The PDK used here is ASAP7 with modified .lib files: the timing, capacitance and power values were changed, while the .lef, .gds and wire RC files are unchanged. All results below are for the modified .lib, and differ from what the original PDK gives.

[src/rtl/matrix_mem_ctrl.sv]
// Memory stage for the coprocessor: owns a byte RAM and serves single-byte
// read/write plus whole-matrix load/store over the wide matrix buses.
module matrix_mem_ctrl #(
   parameter int ADDR_W = 8,
   parameter int DATA_W = 8,
   parameter int MAT_N  = 25
) (
   input  logic                      clk,
   input  logic                      reset,
   input  logic                      start,
   input  logic                      wr,
   input  logic                      mat,
   input  logic [ADDR_W-1:0]         address,
   input  logic [DATA_W-1:0]         data_in,
   input  logic [MAT_N*DATA_W-1:0]   matrix_in,
   output logic [DATA_W-1:0]         data_out,
   output logic [MAT_N*DATA_W-1:0]   matrix_out,
   output logic                      busy,
   output logic                      done
);

   localparam int MW    = MAT_N * DATA_W;
   localparam int CNT_W = $clog2(MAT_N + 1);

   typedef enum logic [2:0] {IDLE, BYTE_RD, BYTE_WR, MAT_LD, MAT_ST, DONE} state_t;

   state_t              state;
   logic [ADDR_W-1:0]   base;
   logic [MW-1:0]       st_reg;
   logic [MW-1:0]       asm_reg;
   logic [CNT_W-1:0]    cnt;
   logic [DATA_W-1:0]   rd_data;
   logic [DATA_W-1:0]   mem [2**ADDR_W];
   logic [ADDR_W-1:0]   ram_addr;
   logic                ram_we;

   // Element offset wraps naturally in the ADDR_W-bit adder.
   assign ram_addr = base + ADDR_W'(cnt);
   assign ram_we   = !reset && ((state == BYTE_WR) || (state == MAT_ST));

   // RAM is never reset; reads are registered and issued every cycle.
   always_ff @(posedge clk) begin
      if (ram_we)
         mem[ram_addr] <= st_reg[DATA_W-1:0];
      rd_data <= mem[ram_addr];
   end

   always_ff @(posedge clk) begin
      if (reset) begin
         state      <= IDLE;
         busy       <= 1'b0;
         done       <= 1'b0;
         data_out   <= '0;
         matrix_out <= '0;
         cnt        <= '0;
      end else begin
         case (state)
            IDLE: begin
               if (start) begin
                  base   <= address;
                  st_reg <= mat ? matrix_in : MW'(data_in);
                  cnt    <= '0;
                  busy   <= 1'b1;
                  if (mat)
                     state <= wr ? MAT_ST : MAT_LD;
                  else
                     state <= wr ? BYTE_WR : BYTE_RD;
               end
            end
            BYTE_WR: begin
               busy  <= 1'b0;
               done  <= 1'b1;
               state <= DONE;
            end
            BYTE_RD: begin
               if (cnt == '0) begin
                  cnt <= CNT_W'(1);
               end else begin
                  data_out <= rd_data;
                  busy     <= 1'b0;
                  done     <= 1'b1;
                  state    <= DONE;
               end
            end
            MAT_ST: begin
               st_reg <= st_reg >> DATA_W;
               if (cnt == CNT_W'(MAT_N - 1)) begin
                  busy  <= 1'b0;
                  done  <= 1'b1;
                  state <= DONE;
               end else begin
                  cnt <= cnt + CNT_W'(1);
               end
            end
            // Read data trails the address by one cycle, so element k lands while k+1 is read.
            MAT_LD: begin
               if (cnt == CNT_W'(MAT_N)) begin
                  matrix_out <= {rd_data, asm_reg[MW-1:DATA_W]};
                  busy       <= 1'b0;
                  done       <= 1'b1;
                  state      <= DONE;
               end else begin
                  cnt <= cnt + CNT_W'(1);
                  if (cnt != '0)
                     asm_reg <= {rd_data, asm_reg[MW-1:DATA_W]};
               end
            end
            DONE: begin
               if (!start) begin
                  done  <= 1'b0;
                  state <= IDLE;
               end
            end
            default: state <= IDLE;
         endcase
      end
   end

endmodule

[config.mk]
export PLATFORM = asap7
export DESIGN_NAME = matrix_mem_ctrl
export DESIGN_NICKNAME = d
export VERILOG_FILES = /design/src/rtl/matrix_mem_ctrl.sv
export SDC_FILE = /design/constraint.sdc
export NUM_CORES = 2
export LEC_CHECK = 0
export BUFFER_PORTS_ARGS = -buffer_cell BUFx2_ASAP7_75t_R
export CAP_MARGIN = 0
export CORE_MARGIN = 2.5
export CORE_UTILIZATION = 55
export CORNER = TC
export DETAILED_ROUTE_END_ITERATION = 12
export GPL_TIMING_DRIVEN = 0
export MAX_ROUTING_LAYER = M5
export PLACE_DENSITY = 0.85
export SLEW_MARGIN = 10
export SYNTH_ARGS = -nofsm -noshare
export SYNTH_HDL_FRONTEND = slang
export SYNTH_SLANG_ARGS = --single-unit
export TC_NLDM_LIB_FILES = /design/modified/asap7sc7p5t_AO_RVT_TT_nldm_211120.lib /design/modified/asap7sc7p5t_INVBUF_RVT_TT_nldm_220122.lib /design/modified/asap7sc7p5t_OA_RVT_TT_nldm_211120.lib /design/modified/asap7sc7p5t_SIMPLE_RVT_TT_nldm_211120.lib /design/modified/asap7sc7p5t_SEQ_RVT_TT_nldm_220123.lib
export TNS_END_PERCENT = 100
[constraint.sdc]
# times in ps, capacitances in fF
create_clock -name clk -period 440 [get_ports clk]
set_input_delay 132 -clock clk [delete_from_list [all_inputs] [get_ports clk]]
set_output_delay 132 -clock clk [all_outputs]
set_load 1 [all_outputs]
[asap7_excerpts/config.mk]
# From asap7/config.mk (excerpt)
# The design's config.mk overrides what is set with ?=.
export DONT_USE_CELLS          = *x1p*_ASAP7* *xp*_ASAP7*
export DONT_USE_CELLS          += SDF* ICG*
export MIN_ROUTING_LAYER       ?= M2
export MIN_CLK_ROUTING_LAYER   ?= M4
export MAX_ROUTING_LAYER       ?= M7
[asap7_excerpts/tech.lef]
# From asap7/lef/asap7_tech_1x_201209.lef (excerpt)
LAYER M2
  TYPE ROUTING ;
  DIRECTION HORIZONTAL ;
  WIDTH 0.018 ;
  PITCH 0.045 0.036 ;
END M2
LAYER M3
  TYPE ROUTING ;
  DIRECTION VERTICAL ;
  PITCH 0.036 ;
  WIDTH 0.018 ;
END M3
LAYER M4
  TYPE ROUTING ;
  DIRECTION HORIZONTAL ;
  PITCH 0.048 ;
  WIDTH 0.024 ;
END M4
LAYER M5
  TYPE ROUTING ;
  DIRECTION VERTICAL ;
  PITCH 0.048 ;
  WIDTH 0.024 ;
END M5
LAYER M6
  TYPE ROUTING ;
  DIRECTION HORIZONTAL ;
  PITCH 0.064 ;
  WIDTH 0.032 ;
END M6
LAYER M7
  TYPE ROUTING ;
  DIRECTION VERTICAL ;
  PITCH 0.064 ;
  WIDTH 0.032 ;
  TYPE ROUTING ;
  DIRECTION VERTICAL ;
END M7
# From asap7/lef/asap7sc7p5t_28_R_1x_220121a.lef (excerpt)
SITE asap7sc7p5t
  CLASS CORE ;
  SIZE 0.054 BY 0.270 ;
END asap7sc7p5t
[asap7_excerpts/setRC.tcl]
# From asap7/setRC.tcl (excerpt)
# Resistance in kohm and capacitance in fF, per um of wire. Final timing uses extracted values instead.
set_layer_rc -layer M2 -resistance 4.62311E-02 -capacitance 1.84542E-01
set_layer_rc -layer M3 -resistance 3.63251E-02 -capacitance 1.53955E-01
set_layer_rc -layer M4 -resistance 2.03083E-02 -capacitance 1.89434E-01
set_layer_rc -layer M5 -resistance 1.93005E-02 -capacitance 1.71593E-01
set_layer_rc -layer M6 -resistance 1.18619E-02 -capacitance 1.76146E-01
set_layer_rc -layer M7 -resistance 1.25311E-02 -capacitance 1.47030E-01
set_wire_rc -signal -resistance 3.23151E-02 -capacitance 1.73323E-01
set_wire_rc -clock -resistance 5.13971E-02 -capacitance 1.44549E-01
[asap7_excerpts/modified/cells.lib]
/* modified .lib (not the original values) */
/* An excerpt, not the whole library; the values are the modified ones that the flow read. It holds,
   for a selection of cell families, the type with the most total area after synthesis. Some cells
   of the worst setup path after synthesis are included. Some of that path's arcs have their delay
   table, with only the index points near the path's slews and loads. Of an arc's conditions, only
   those that set its delay on the path are kept. Further tables are examples, with their first few
   index points only. Units and nominal conditions, the same in each file, are given once. Other
   cells, attributes and tables are omitted. */
/* /design/modified/asap7sc7p5t_AO_RVT_TT_nldm_211120.lib (modified) */
library (asap7sc7p5t_AO_RVT_TT_nldm_211120) {
  delay_model : table_lookup;
  capacitive_load_unit (1,ff);
  leakage_power_unit : "1pW";
  time_unit : "1ps";
  voltage_unit : "1V";
  input_threshold_pct_fall : 50;
  input_threshold_pct_rise : 50;
  nom_voltage : 0.7;
  output_threshold_pct_fall : 50;
  output_threshold_pct_rise : 50;
  slew_lower_threshold_pct_fall : 10;
  slew_lower_threshold_pct_rise : 10;
  slew_upper_threshold_pct_fall : 90;
  slew_upper_threshold_pct_rise : 90;
  lu_table_template (delay_template_7x7_x1) {
    variable_1 : input_net_transition;
    variable_2 : total_output_net_capacitance;
  }
  power_lut_template (power_template_7x7_x1) {
    variable_1 : input_transition_time;
    variable_2 : total_output_net_capacitance;
  }
  cell (AO21x1_ASAP7_75t_R) {
    area : 0.08748;
    pin (Y) {
      direction : output;
      function : "(A1 * A2) + (B)";
      timing () {
        related_pin : "B";
        timing_sense : positive_unate;
        timing_type : combinational;
        when : "(!A1 * A2)";
        cell_fall (delay_template_7x7_x1) {
          index_1 ("5, 10");
          index_2 ("1.44, 2.88, 5.76");
          values ( \
            "19.3276, 23.5936, 31.4279", \
            "20.339, 24.6025, 32.4414" \
          );
        }
      }
    }
    pin (A1) {
      direction : input;
      capacitance : 0.66167;
    }
    pin (A2) {
      direction : input;
      capacitance : 0.678324;
    }
    pin (B) {
      direction : input;
      capacitance : 0.679177;
    }
  }
  cell (AOI21x1_ASAP7_75t_R) {
    area : 0.11664;
    leakage_power () {
      value : 72.3666;
    }
    pin (Y) {
      direction : output;
      function : "(!A1 * !B) + (!A2 * !B)";
      internal_power () {
        related_pin : "B";
        when : "(!A1 * !A2)";
        rise_power (power_template_7x7_x1) {
          index_1 ("5, 10");
          index_2 ("0.36, 0.72, 1.44");
          values ( \
            "0.200389, 0.203507, 0.207312", \
            "0.19585, 0.199729, 0.203237" \
          );
        }
      }
    }
    pin (A1) {
      direction : input;
      capacitance : 1.3239;
    }
    pin (A2) {
      direction : input;
      capacitance : 1.14631;
    }
    pin (B) {
      direction : input;
      capacitance : 1.3499;
    }
  }
}
/* /design/modified/asap7sc7p5t_INVBUF_RVT_TT_nldm_220122.lib (modified) */
library (asap7sc7p5t_INVBUF_RVT_TT_nldm_211120) {
  lu_table_template (delay_template_7x7_x1) {
    variable_1 : input_net_transition;
    variable_2 : total_output_net_capacitance;
  }
  cell (BUFx2_ASAP7_75t_R) {
    area : 0.0729;
    leakage_power () {
      value : 75.0343;
    }
    pin (Y) {
      direction : output;
      function : "A";
      timing () {
        related_pin : "A";
        timing_sense : positive_unate;
        timing_type : combinational;
        cell_fall (delay_template_7x7_x1) {
          index_1 ("5, 10");
          index_2 ("5.76, 11.52");
          values ( \
            "14.7293, 20.0523", \
            "15.6685, 20.9917" \
          );
        }
      }
    }
    pin (A) {
      direction : input;
      capacitance : 0.560993;
    }
  }
  cell (INVx1_ASAP7_75t_R) {
    area : 0.04374;
    leakage_power () {
      value : 41.9502;
    }
    pin (Y) {
      direction : output;
      function : "!A";
      timing () {
        related_pin : "A";
        timing_sense : negative_unate;
        timing_type : combinational;
        cell_rise (delay_template_7x7_x1) {
          index_1 ("5, 10, 20");
          index_2 ("2.88, 5.76");
          values ( \
            "14.4852, 25.0873", \
            "16.101, 26.7263", \
            "19.6831, 30.1855" \
          );
        }
      }
    }
    pin (A) {
      direction : input;
      capacitance : 0.743914;
    }
  }
}
/* /design/modified/asap7sc7p5t_OA_RVT_TT_nldm_211120.lib (modified) */
library (asap7sc7p5t_OA_RVT_TT_nldm_211120) {
  lu_table_template (delay_template_7x7_x1) {
    variable_1 : input_net_transition;
    variable_2 : total_output_net_capacitance;
  }
  cell (OA211x2_ASAP7_75t_R) {
    area : 0.11664;
    leakage_power () {
      value : 164.784;
    }
    pin (Y) {
      direction : output;
      function : "(A1 * B * C) + (A2 * B * C)";
      timing () {
        related_pin : "C";
        timing_sense : positive_unate;
        timing_type : combinational;
        when : "(A1 * A2 * B)";
        cell_fall (delay_template_7x7_x1) {
          index_1 ("10, 20");
          index_2 ("1.44, 2.88, 5.76");
          values ( \
            "31.3048, 34.6084, 39.8249", \
            "34.1042, 37.4043, 42.5965" \
          );
        }
      }
    }
    pin (A1) {
      direction : input;
      capacitance : 0.644281;
    }
    pin (A2) {
      direction : input;
      capacitance : 0.682319;
    }
    pin (B) {
      direction : input;
      capacitance : 0.519832;
    }
    pin (C) {
      direction : input;
      capacitance : 0.533879;
    }
  }
}
/* /design/modified/asap7sc7p5t_SIMPLE_RVT_TT_nldm_211120.lib (modified) */
library (asap7sc7p5t_SIMPLE_RVT_TT_nldm_211120) {
  lu_table_template (delay_template_7x7_x1) {
    variable_1 : input_net_transition;
    variable_2 : total_output_net_capacitance;
  }
  power_lut_template (power_template_7x7_x1) {
    variable_1 : input_transition_time;
    variable_2 : total_output_net_capacitance;
  }
  cell (AND2x2_ASAP7_75t_R) {
    area : 0.08748;
    pin (Y) {
      direction : output;
      function : "(A * B)";
      timing () {
        related_pin : "B";
        timing_sense : positive_unate;
        timing_type : combinational;
        cell_rise (delay_template_7x7_x1) {
          index_1 ("10, 20, 40");
          index_2 ("2.88, 5.76, 11.52");
          values ( \
            "12.3237, 15.4589, 21.342", \
            "13.8345, 16.979, 22.8549", \
            "16.426, 19.6067, 25.4616" \
          );
        }
      }
    }
    pin (A) {
      direction : input;
      capacitance : 0.647657;
    }
    pin (B) {
      direction : input;
      capacitance : 0.705271;
    }
  }
  cell (AND3x1_ASAP7_75t_R) {
    area : 0.08748;
    leakage_power () {
      value : 105.798;
    }
    pin (Y) {
      direction : output;
      function : "(A * B * C)";
      internal_power () {
        related_pin : "C";
        rise_power (power_template_7x7_x1) {
          index_1 ("5, 10, 20");
          index_2 ("0.72, 1.44, 2.88");
          values ( \
            "0.0557669, 0.0581995, 0.0608142", \
            "0.053933, 0.0562542, 0.0588845", \
            "0.0512295, 0.0533355, 0.054642" \
          );
        }
      }
    }
    pin (A) {
      direction : input;
      capacitance : 0.790272;
    }
    pin (B) {
      direction : input;
      capacitance : 0.74104;
    }
    pin (C) {
      direction : input;
      capacitance : 0.740069;
    }
  }
  cell (FAx1_ASAP7_75t_R) {
    area : 0.20412;
    leakage_power () {
      value : 129.435;
    }
    pin (CON) {
      direction : output;
      function : "(!A * !B) + (!A * !CI) + (!B * !CI)";
      timing () {
        related_pin : "B";
        timing_sense : negative_unate;
        timing_type : combinational;
        when : "(A * !CI)";
        cell_fall (delay_template_7x7_x1) {
          index_1 ("20, 40");
          index_2 ("1.44, 2.88, 5.76");
          values ( \
            "15.3616, 20.5825, 30.8303", \
            "19.2521, 24.572, 34.9089" \
          );
        }
      }
    }
    pin (SN) {
      direction : output;
      function : "(A * B * !CI) + (A * !B * CI) + (!A * B * CI) + (!A * !B * !CI)";
    }
    pin (A) {
      direction : input;
      capacitance : 2.33851;
    }
    pin (B) {
      direction : input;
      capacitance : 2.55579;
    }
    pin (CI) {
      direction : input;
      capacitance : 1.91291;
    }
  }
  cell (NAND2x1_ASAP7_75t_R) {
    area : 0.08748;
    leakage_power () {
      value : 65.6896;
    }
    pin (Y) {
      direction : output;
      function : "(!A) + (!B)";
      timing () {
        related_pin : "B";
        timing_sense : negative_unate;
        timing_type : combinational;
        cell_fall (delay_template_7x7_x1) {
          index_1 ("10, 20, 40");
          index_2 ("5.76, 11.52");
          values ( \
            "11.3497, 19.5508", \
            "12.9928, 21.1892", \
            "16.3773, 24.6675" \
          );
        }
      }
    }
    pin (A) {
      direction : input;
      capacitance : 1.00999;
    }
    pin (B) {
      direction : input;
      capacitance : 1.01014;
    }
  }
  cell (NOR2x1_ASAP7_75t_R) {
    area : 0.08748;
    leakage_power () {
      value : 45.1345;
    }
    pin (Y) {
      direction : output;
      function : "(!A * !B)";
      timing () {
        related_pin : "A";
        timing_sense : negative_unate;
        timing_type : combinational;
        cell_rise (delay_template_7x7_x1) {
          index_1 ("5, 10, 20");
          index_2 ("0.72, 1.44, 2.88");
          values ( \
            "5.98252, 7.79102, 11.3538", \
            "6.95173, 8.77451, 12.3558", \
            "8.49057, 10.5189, 14.1194" \
          );
        }
      }
    }
    pin (A) {
      direction : input;
      capacitance : 1.34182;
    }
    pin (B) {
      direction : input;
      capacitance : 1.36302;
    }
  }
  cell (OR2x2_ASAP7_75t_R) {
    area : 0.08748;
    leakage_power () {
      value : 129.16;
    }
    pin (Y) {
      direction : output;
      function : "(A) + (B)";
    }
    pin (A) {
      direction : input;
      capacitance : 0.491515;
    }
    pin (B) {
      direction : input;
      capacitance : 0.505141;
    }
  }
  cell (OR4x1_ASAP7_75t_R) {
    area : 0.10206;
    pin (Y) {
      direction : output;
      function : "(A) + (B) + (C) + (D)";
      timing () {
        related_pin : "D";
        timing_sense : positive_unate;
        timing_type : combinational;
        cell_fall (delay_template_7x7_x1) {
          index_1 ("10, 20");
          index_2 ("0.72, 1.44");
          values ( \
            "34.293, 37.9859", \
            "35.9896, 39.7016" \
          );
        }
      }
    }
    pin (A) {
      direction : input;
      capacitance : 0.57829;
    }
    pin (B) {
      direction : input;
      capacitance : 0.535299;
    }
    pin (C) {
      direction : input;
      capacitance : 0.531344;
    }
    pin (D) {
      direction : input;
      capacitance : 0.550215;
    }
  }
  cell (XNOR2x2_ASAP7_75t_R) {
    area : 0.16038;
    leakage_power () {
      value : 153.749;
    }
    pin (Y) {
      direction : output;
      function : "(A * B) + (!A * !B)";
      timing () {
        related_pin : "A";
        timing_sense : positive_unate;
        timing_type : combinational;
        when : "B";
        cell_rise (delay_template_7x7_x1) {
          index_1 ("5, 10");
          index_2 ("1.44, 2.88");
          values ( \
            "18.0987, 21.1532", \
            "19.053, 22.107" \
          );
        }
      }
    }
    pin (A) {
      direction : input;
      capacitance : 1.42008;
    }
    pin (B) {
      direction : input;
      capacitance : 1.37291;
    }
  }
}
/* /design/modified/asap7sc7p5t_SEQ_RVT_TT_nldm_220123.lib (modified) */
library (asap7sc7p5t_SEQ_RVT_TT_nldm_220123) {
  lu_table_template (delay_template_7x7) {
    variable_1 : input_net_transition;
    variable_2 : total_output_net_capacitance;
  }
  power_lut_template (passive_power_template_7x1) {
    variable_1 : input_transition_time;
  }
  cell (DFFHQNx1_ASAP7_75t_R) {
    area : 0.2916;
    leakage_power () {
      value : 176.897;
    }
    pin (QN) {
      direction : output;
      function : "IQN";
      timing () {
        related_pin : "CLK";
        timing_sense : non_unate;
        timing_type : rising_edge;
        cell_fall (delay_template_7x7) {
          index_1 ("5, 10, 20");
          index_2 ("1.44, 2.88");
          values ( \
            "32.9089, 38.3142", \
            "34.0382, 39.444", \
            "36.1656, 41.5703" \
          );
        }
      }
    }
    pin (CLK) {
      direction : input;
      capacitance : 0.588673;
      internal_power () {
        when : "(!D * !QN)";
        fall_power (passive_power_template_7x1) {
          index_1 ("5, 10, 20");
          values ( \
            "0.338564, 0.336539, 0.333059" \
          );
        }
      }
    }
    pin (D) {
      direction : input;
      capacitance : 0.692939;
    }
    ff (IQN,IQNN) {
      clocked_on : "CLK";
      next_state : "!D";
    }
  }
}
# results with the modified .lib
# Word level (Yosys, flattened, before mapping)
# Memories as Yosys holds them, arrays and structs flattened. A register that Yosys moved wholly into a read port is not among the register bits.
# Cells that the tools add are included.
# classes
order_cmp	0
n_mux	29
n_reduce_logical	19
multipliers	0
addsub	2
n_bitwise	3
div	0
shift	0
eq_ne	15
# ops
op	count
two-way mux 200 bit	2
case mux 200 bit (2 select lines)	1
two-way mux 3 bit	7
two-way mux 5 bit	4
case mux 5 bit (4 select lines)	1
AND reduction 5 bit	4
case mux 3 bit (6 select lines)	1
nonzero test 5 bit	3
inequality test 2 bit (second input constant)	7
== test 5 bit (second input constant)	2
two-way mux 1 bit	10
case mux 1 bit (5 select lines)	2
adder 8 x 5 -> 8 bit	1
== test 3 x 2 -> 1 bit (second input constant)	2
== test 3 bit (second input constant)	2
AND reduction 3 bit	2
adder 5 x 1 -> 5 bit (second input constant)	1
logical NOT 5 bit	1
AND reduction 2 bit	2
AND reduction 4 bit	1
nonzero test 4 bit	1
== test 3 x 1 -> 1 bit (second input constant)	1
logical NOT 3 bit	1
NOT 1 bit	3
6 further kinds	6
# totals
latch_bits	0
mem_count	1
romBits	0
mem_bits_rw	2048
register_bits	626
inputBits	221
output_inout_bits	210
# mem_list
name	depth	word_bits	read_ports	rd_ports_with_merged_regs	wr	line	text
mem	256	8	1	1	1	33	logic [DATA_W-1:0] mem [2**ADDR_W];

# Depth between registers and ports, before layout
# logic_depth
word_depth	5
ltp_mapped	17
mapped_depth_nobuf	11

# Least setup slack after synthesis
# Ideal clock, no wire load.
# synth_path
kind	register to register
start	register cnt[1]
end	memory mem[53][0]
path_slack_ps	79.3
setup_time_ps	13.4
path_stages_with_launch	17
arrival_time_ps	347.2
required_time_ps	426.6
path_buffers	5
cell_sequence	DFFHQNx1 > BUFx3 > INVx1 > FAx1 > MAJx2 > AO21x1 > OA211x2 > OR4x1 > AND3x1 > BUFx2 > AOI21x1 > BUFx2 > AND2x2 > BUFx2 > BUFx2 > NAND2x1 > AOI21x1
# synth_via
elab_chain_cells	1
# synth_rtl
item	line	text
start: declaration	31	logic [CNT_W-1:0] cnt;
start signal: assignment	92	cnt <= cnt + CNT_W'(1);
start signal: assignment	103	cnt <= cnt + CNT_W'(1);
adder 8 x 5 -> 8 bit	38	assign ram_addr = base + ADDR_W'(cnt);
end: declaration	33	
# Every way passes these cells.

# Final worst setup path
# layout_path
start	register cnt[0]
end	memory mem[187][0]
# The elaborated chain is that of the path after synthesis.

# Use of the excerpt's cells after synthesis
# synth_cell_usage
lib_cell	count	area_um2
DFFHQNx1	2674	779.738
AOI21x1	2429	283.319
AND3x1	2258	197.530
BUFx2	1304	95.062
OA211x2	684	79.782
NAND2x1	758	66.310
AND2x2	735	64.298
INVx1	705	30.837
AO21x1	270	23.620
OR2x2	257	22.482
OR4x1	87	8.879
NOR2x1	22	1.925
XNOR2x2	9	1.443
FAx1	1	0.204
types not in the excerpt (24)	1390	187.543
total	13583	1842.970

# Slew, load and delay along the worst setup path after synthesis
# Ideal clock, no wire load.
# synth_launch
kind	register to register
launch_clock_arrival_ps	0.0
# synth_path_arcs
lib_cell	arc	edge_in_out	input_slew_ps	fanout	load_fF	cell_delay_ps	out_arrival_ps
DFFHQNx1	CLK->QN	rise->fall	0.0	3	2.01	33.9	33.9
BUFx3	A->Y	fall->fall	18.8	10	9.16	17.3	51.2
INVx1	A->Y	fall->rise	13.7	3	3.52	19.8	71.0
FAx1	B->CON	rise->fall	31.2	2	2.63	21.9	92.9
MAJx2	C->Y	fall->fall	29.4	1	0.68	19.9	112.9
AO21x1	B->Y	fall->fall	6.0	3	2.88	23.8	136.7
OA211x2	C->Y	fall->fall	19.2	1	0.55	31.8	168.5
OR4x1	D->Y	fall->fall	10.2	1	0.72	34.3	202.8
AND3x1	C->Y	fall->fall	12.8	1	0.56	8.7	211.5
BUFx2	A->Y	fall->fall	3.7	8	7.03	15.7	227.2
AOI21x1	B->Y	fall->rise	15.3	3	1.97	15.0	242.2
BUFx2	A->Y	rise->rise	23.0	10	5.69	17.7	259.9
AND2x2	B->Y	rise->rise	15.8	9	5.05	15.6	275.5
BUFx2	A->Y	rise->rise	13.6	10	7.40	18.0	293.5
BUFx2	A->Y	rise->rise	19.8	10	10.09	22.1	315.6
NAND2x1	B->Y	rise->fall	26.2	8	9.16	18.9	334.5
AOI21x1	A2->Y	fall->rise	30.1	1	0.69	12.8	347.2
# synth_capture
arrival_time_ps	347.2
required_time_ps	426.6
path_slack_ps	79.3

# results with the modified .lib
==> impl_metrics.toml <==
[status]
status = "finished, violations left"
failed_checks = "setup timing"

[critical_path]
max_stage_delay_ps = 43
crit_path_top_delay_cell = "NAND2x1"
crit_top_cell = "BUFx2"
cp.arrival_ps = 541
worstPathCellList = "BUFx2, XNOR2x2, BUFx2, BUFx2, BUFx3, BUFx2, NOR3x1, AND2x2, BUFx2, BUFx4, NAND2x1, AOI21x1"
critPathMaxFanout = 10
crit_path_end_kind = "flip-flop"
worst_ep_required_time_ps = 506
startpoint_type = "flip-flop"
critPathKind = "flip-flop to flip-flop"

[global_route]
grt_use_m3_pct = 38.5
grt_use_m2_pct = 39.5
overflow = 0
grt_pass1_vias = 123000
grtUsageTotal_pct = 26.9
grt_max_degree = 26
grt_pass1_wl_um = 94900
gr-max-usage-layer = "M2"
grt_use_m4_pct = 14.9

[power]
swShare_pct = 59.4
leakagePower_uw = 1.40
p_seq_share_pct = 20.3
p_int_uw = 11800
ir_drop_v = 0.0130
netSwitchingPower_uw = 17300
p_per_area_nw_per_um2 = 14700
p_comb_share_pct = 59.8
clockPowerShare_pct = 20.0

[floorplanning]
initial_utilization_pct = 55.4
die_area_um2 = 3950
fp.dieH_um = 62.9
rows = 213
io_pins = 431
die_w_um = 62.9
fp.coreArea_um2 = 3330

[clock_network]
clk_pin_slew_worst_paths_ps = 10
tritoncts.num_buffers = 153
h-tree-depth = 4
clockBufferDepth = 4
insertion_delay_ps = 89
cts.sinks = 2674
cts_tree = "built"
root_buffer = "BUFx16f"

[flow_run]
cap_violations = 0

[logic_synthesis]
syn_inst = 13600
synthFlopType = "DFFHQNx1"
yosys.area.top_type = "DFFHQNx1"
async_reset_ff_share_pct = 0
synth_warnings = 1
synthDominantCellAreaShare_pct = 42.3
synth_area_um2 = 1840
synth_nets = 13800
synth_area_per_cell_um2 = 0.136
synthDistinctLibCells = 38
ys_top_cells_by_area = "DFFHQNx1 (42%), AOI21x1 (15%), AND3x1 (11%)"
ys_seq_area_share_pct = 42.3
ys_ff_latch = 2674

[routing]
vias = 156000
wl_per_cell_um = 4.86
first_pass_iters = 8
wl_um = 72500
vias_per_cell = 10.5
ant_nets = 0
drc = 0
drt_iter0_drc = 5605

[sta]
rsz0062_at_grt = "yes"
skew_ps = 17.7
fin_crit_ps = 475
finalMaxSlewViolations = 0
period_share_pct = 108
hold_violations = 0
tightestPinTransition_ps = 129
setup_slack_ps = -35.4
setup_viol = 718
relSlewSlack_pct = 59.6
tns_ps = -7792
fmax_ghz = 2.10

[placement]
portBuffers = 428
dp_hpwl_um = 52200
place.gp.congestion = 0.926
pre_cts_slack_ps = -74.7

[layout]
diodes = 0
fill_cells = 15500
drive_gt1_share_pct = 29.2
areaGrowthSynthToFinish_pct = 7.43
nets = 14400
largest_register_ffs = 2048

[min_path]
hold_class = "flip-flop to flip-flop"
==> routing by layer <==
| layer | share of wire, % | wire length, µm | vias to the layer above |
|---|---|---|---|
| M1 | - | - | 48600 |
| M2 | 24 | 17400 | 81100 |
| M3 | 42 | 30800 | 21100 |
| M4 | 25 | 17800 | 5441 |
| M5 | 9.0 | 6550 | 0 |
| M6 | 0 | 0 | 0 |
| M7 | 0 | 0 | - |
==> cell usage after synthesis (2+ instances only) <==
| master | instances |
|---|---|
| AND4x1 | 2 |
| DFFHQNx1 | 2674 |
| AO32x1 | 65 |
| BUFx3 | 53 |
| BUFx2 | 1304 |
| INVx1 | 705 |
| OR5x1 | 3 |
| XNOR2x2 | 9 |
| OR4x1 | 87 |
| OAI21x1 | 244 |
| AO22x1 | 104 |
| BUFx4f | 2 |
| BUFx6f | 4 |
| OR2x2 | 257 |
| AO221x1 | 8 |
| AND3x1 | 2258 |
| AND5x1 | 2 |
| NOR2x1 | 22 |
| AOI21x1 | 2429 |
| NAND2x1 | 758 |
| AOI211x1 | 513 |
| OA22x2 | 2 |
| OA21x2 | 345 |
| AND2x2 | 735 |
| NOR3x1 | 3 |
| OA211x2 | 684 |
| XOR2x2 | 5 |
| OR3x1 | 15 |
| AO222x2 | 3 |
| BUFx4 | 6 |
| BUFx5 | 5 |
| AOI22x1 | 2 |
| AO21x1 | 270 |
==> kinds of logic after synthesis <==
family                   share of synthesized area, %
XOR/XNOR                                        0.122
adder cells (fa/ha/maj)                        0.0182
buffers and inverters                            7.19
flip-flops                                       42.3
AO/OA/AOI/OAI                                    30.6
AND/OR/NAND/NOR                                  19.8
==> layout by cell type, fill, tap and decap left out, types with 34 or more instances in the layout <==
cell         n
OAI21x1    244
AOI21x1   2429
BUFx24     138
AND3x1    2258
BUFx3       91
INVx1      702
BUFx6f      38
OR4x1       86
DFFHQNx1  2674
AO21x1     270
OA21x2     345
NAND2x1    724
AO22x1     104
BUFx2     1688
AOI211x1   513
AND2x2     735
NAND2x2     34
OR2x2      257
OA211x2    684
AO32x1      65
==> timing repair <==
action / CTS / global route
pin swaps: 9 / 11
setup buffers: 5 / 7
gates cloned: 0 / 0
hold buffers: 0 / 0
endpoints found under the setup margin: 958 / 291
resized for setup: 68 / 22
==> power groups by stage <==
stage	combinational (µW)	clock (µW)	sequential, µW
after global placement	15800	0	5980
after floorplan	10700	0	5870
final	17400	5810	5900
after detailed placement	15900	0	5990
after CTS	16000	5670	5900
after global routing	16600	5870	5920
==> worst paths after layout <==
kind                    from          end  slack (ps)  depth (start not counted)
setup / recovery      cnt[0]  mem[187][0]         -35                         12
hold / removal    mem[68][1]   mem[68][1]          35                          1
setup reg to reg      cnt[0]  mem[187][0]         -35                         12
hold reg to reg   mem[68][1]   mem[68][1]          35                          1
==> final cells by class <==
cell class,count,area [µm²],area share [%]
multi-input cells,8830,933,47.1
flip-flops and latches,2674,780,39.4
plain buffers,1369,102,5.16
clock buffers,218,76.1,3.85
repair buffers,440,32.5,1.64
inverters,705,30.9,1.56
well taps,641,18.7,0.944
clock inverters,56,6.91,0.349
==> worst max-delay path, delay by kind of cell (launching register included) <==
family                    cells  cell delay, ps
xor gates and xnor gates      1              43
AOI/OAI and AO/OA             1              14
DFF                           1              31
buffers and inverters         7             203
and+or+nand+nor               3              82
==> metrics by stage <==
step           power, µW  instances  area, µm²  hold WS, ps  util (%)
3_5_place_dp       21900      14700       1890         35.5      56.9
2_1_floorplan      16600      13600       1840         34.4         -
4_1_cts            27500      14900       1980         35.5      59.5
5_1_grt            28400      14900       1980         36.0      59.5
6_report           29100      14900       1980         35.2      59.5
3_3_place_gp       21800      14700       1890         35.0      56.9
(Power assumes the default switching activity.)
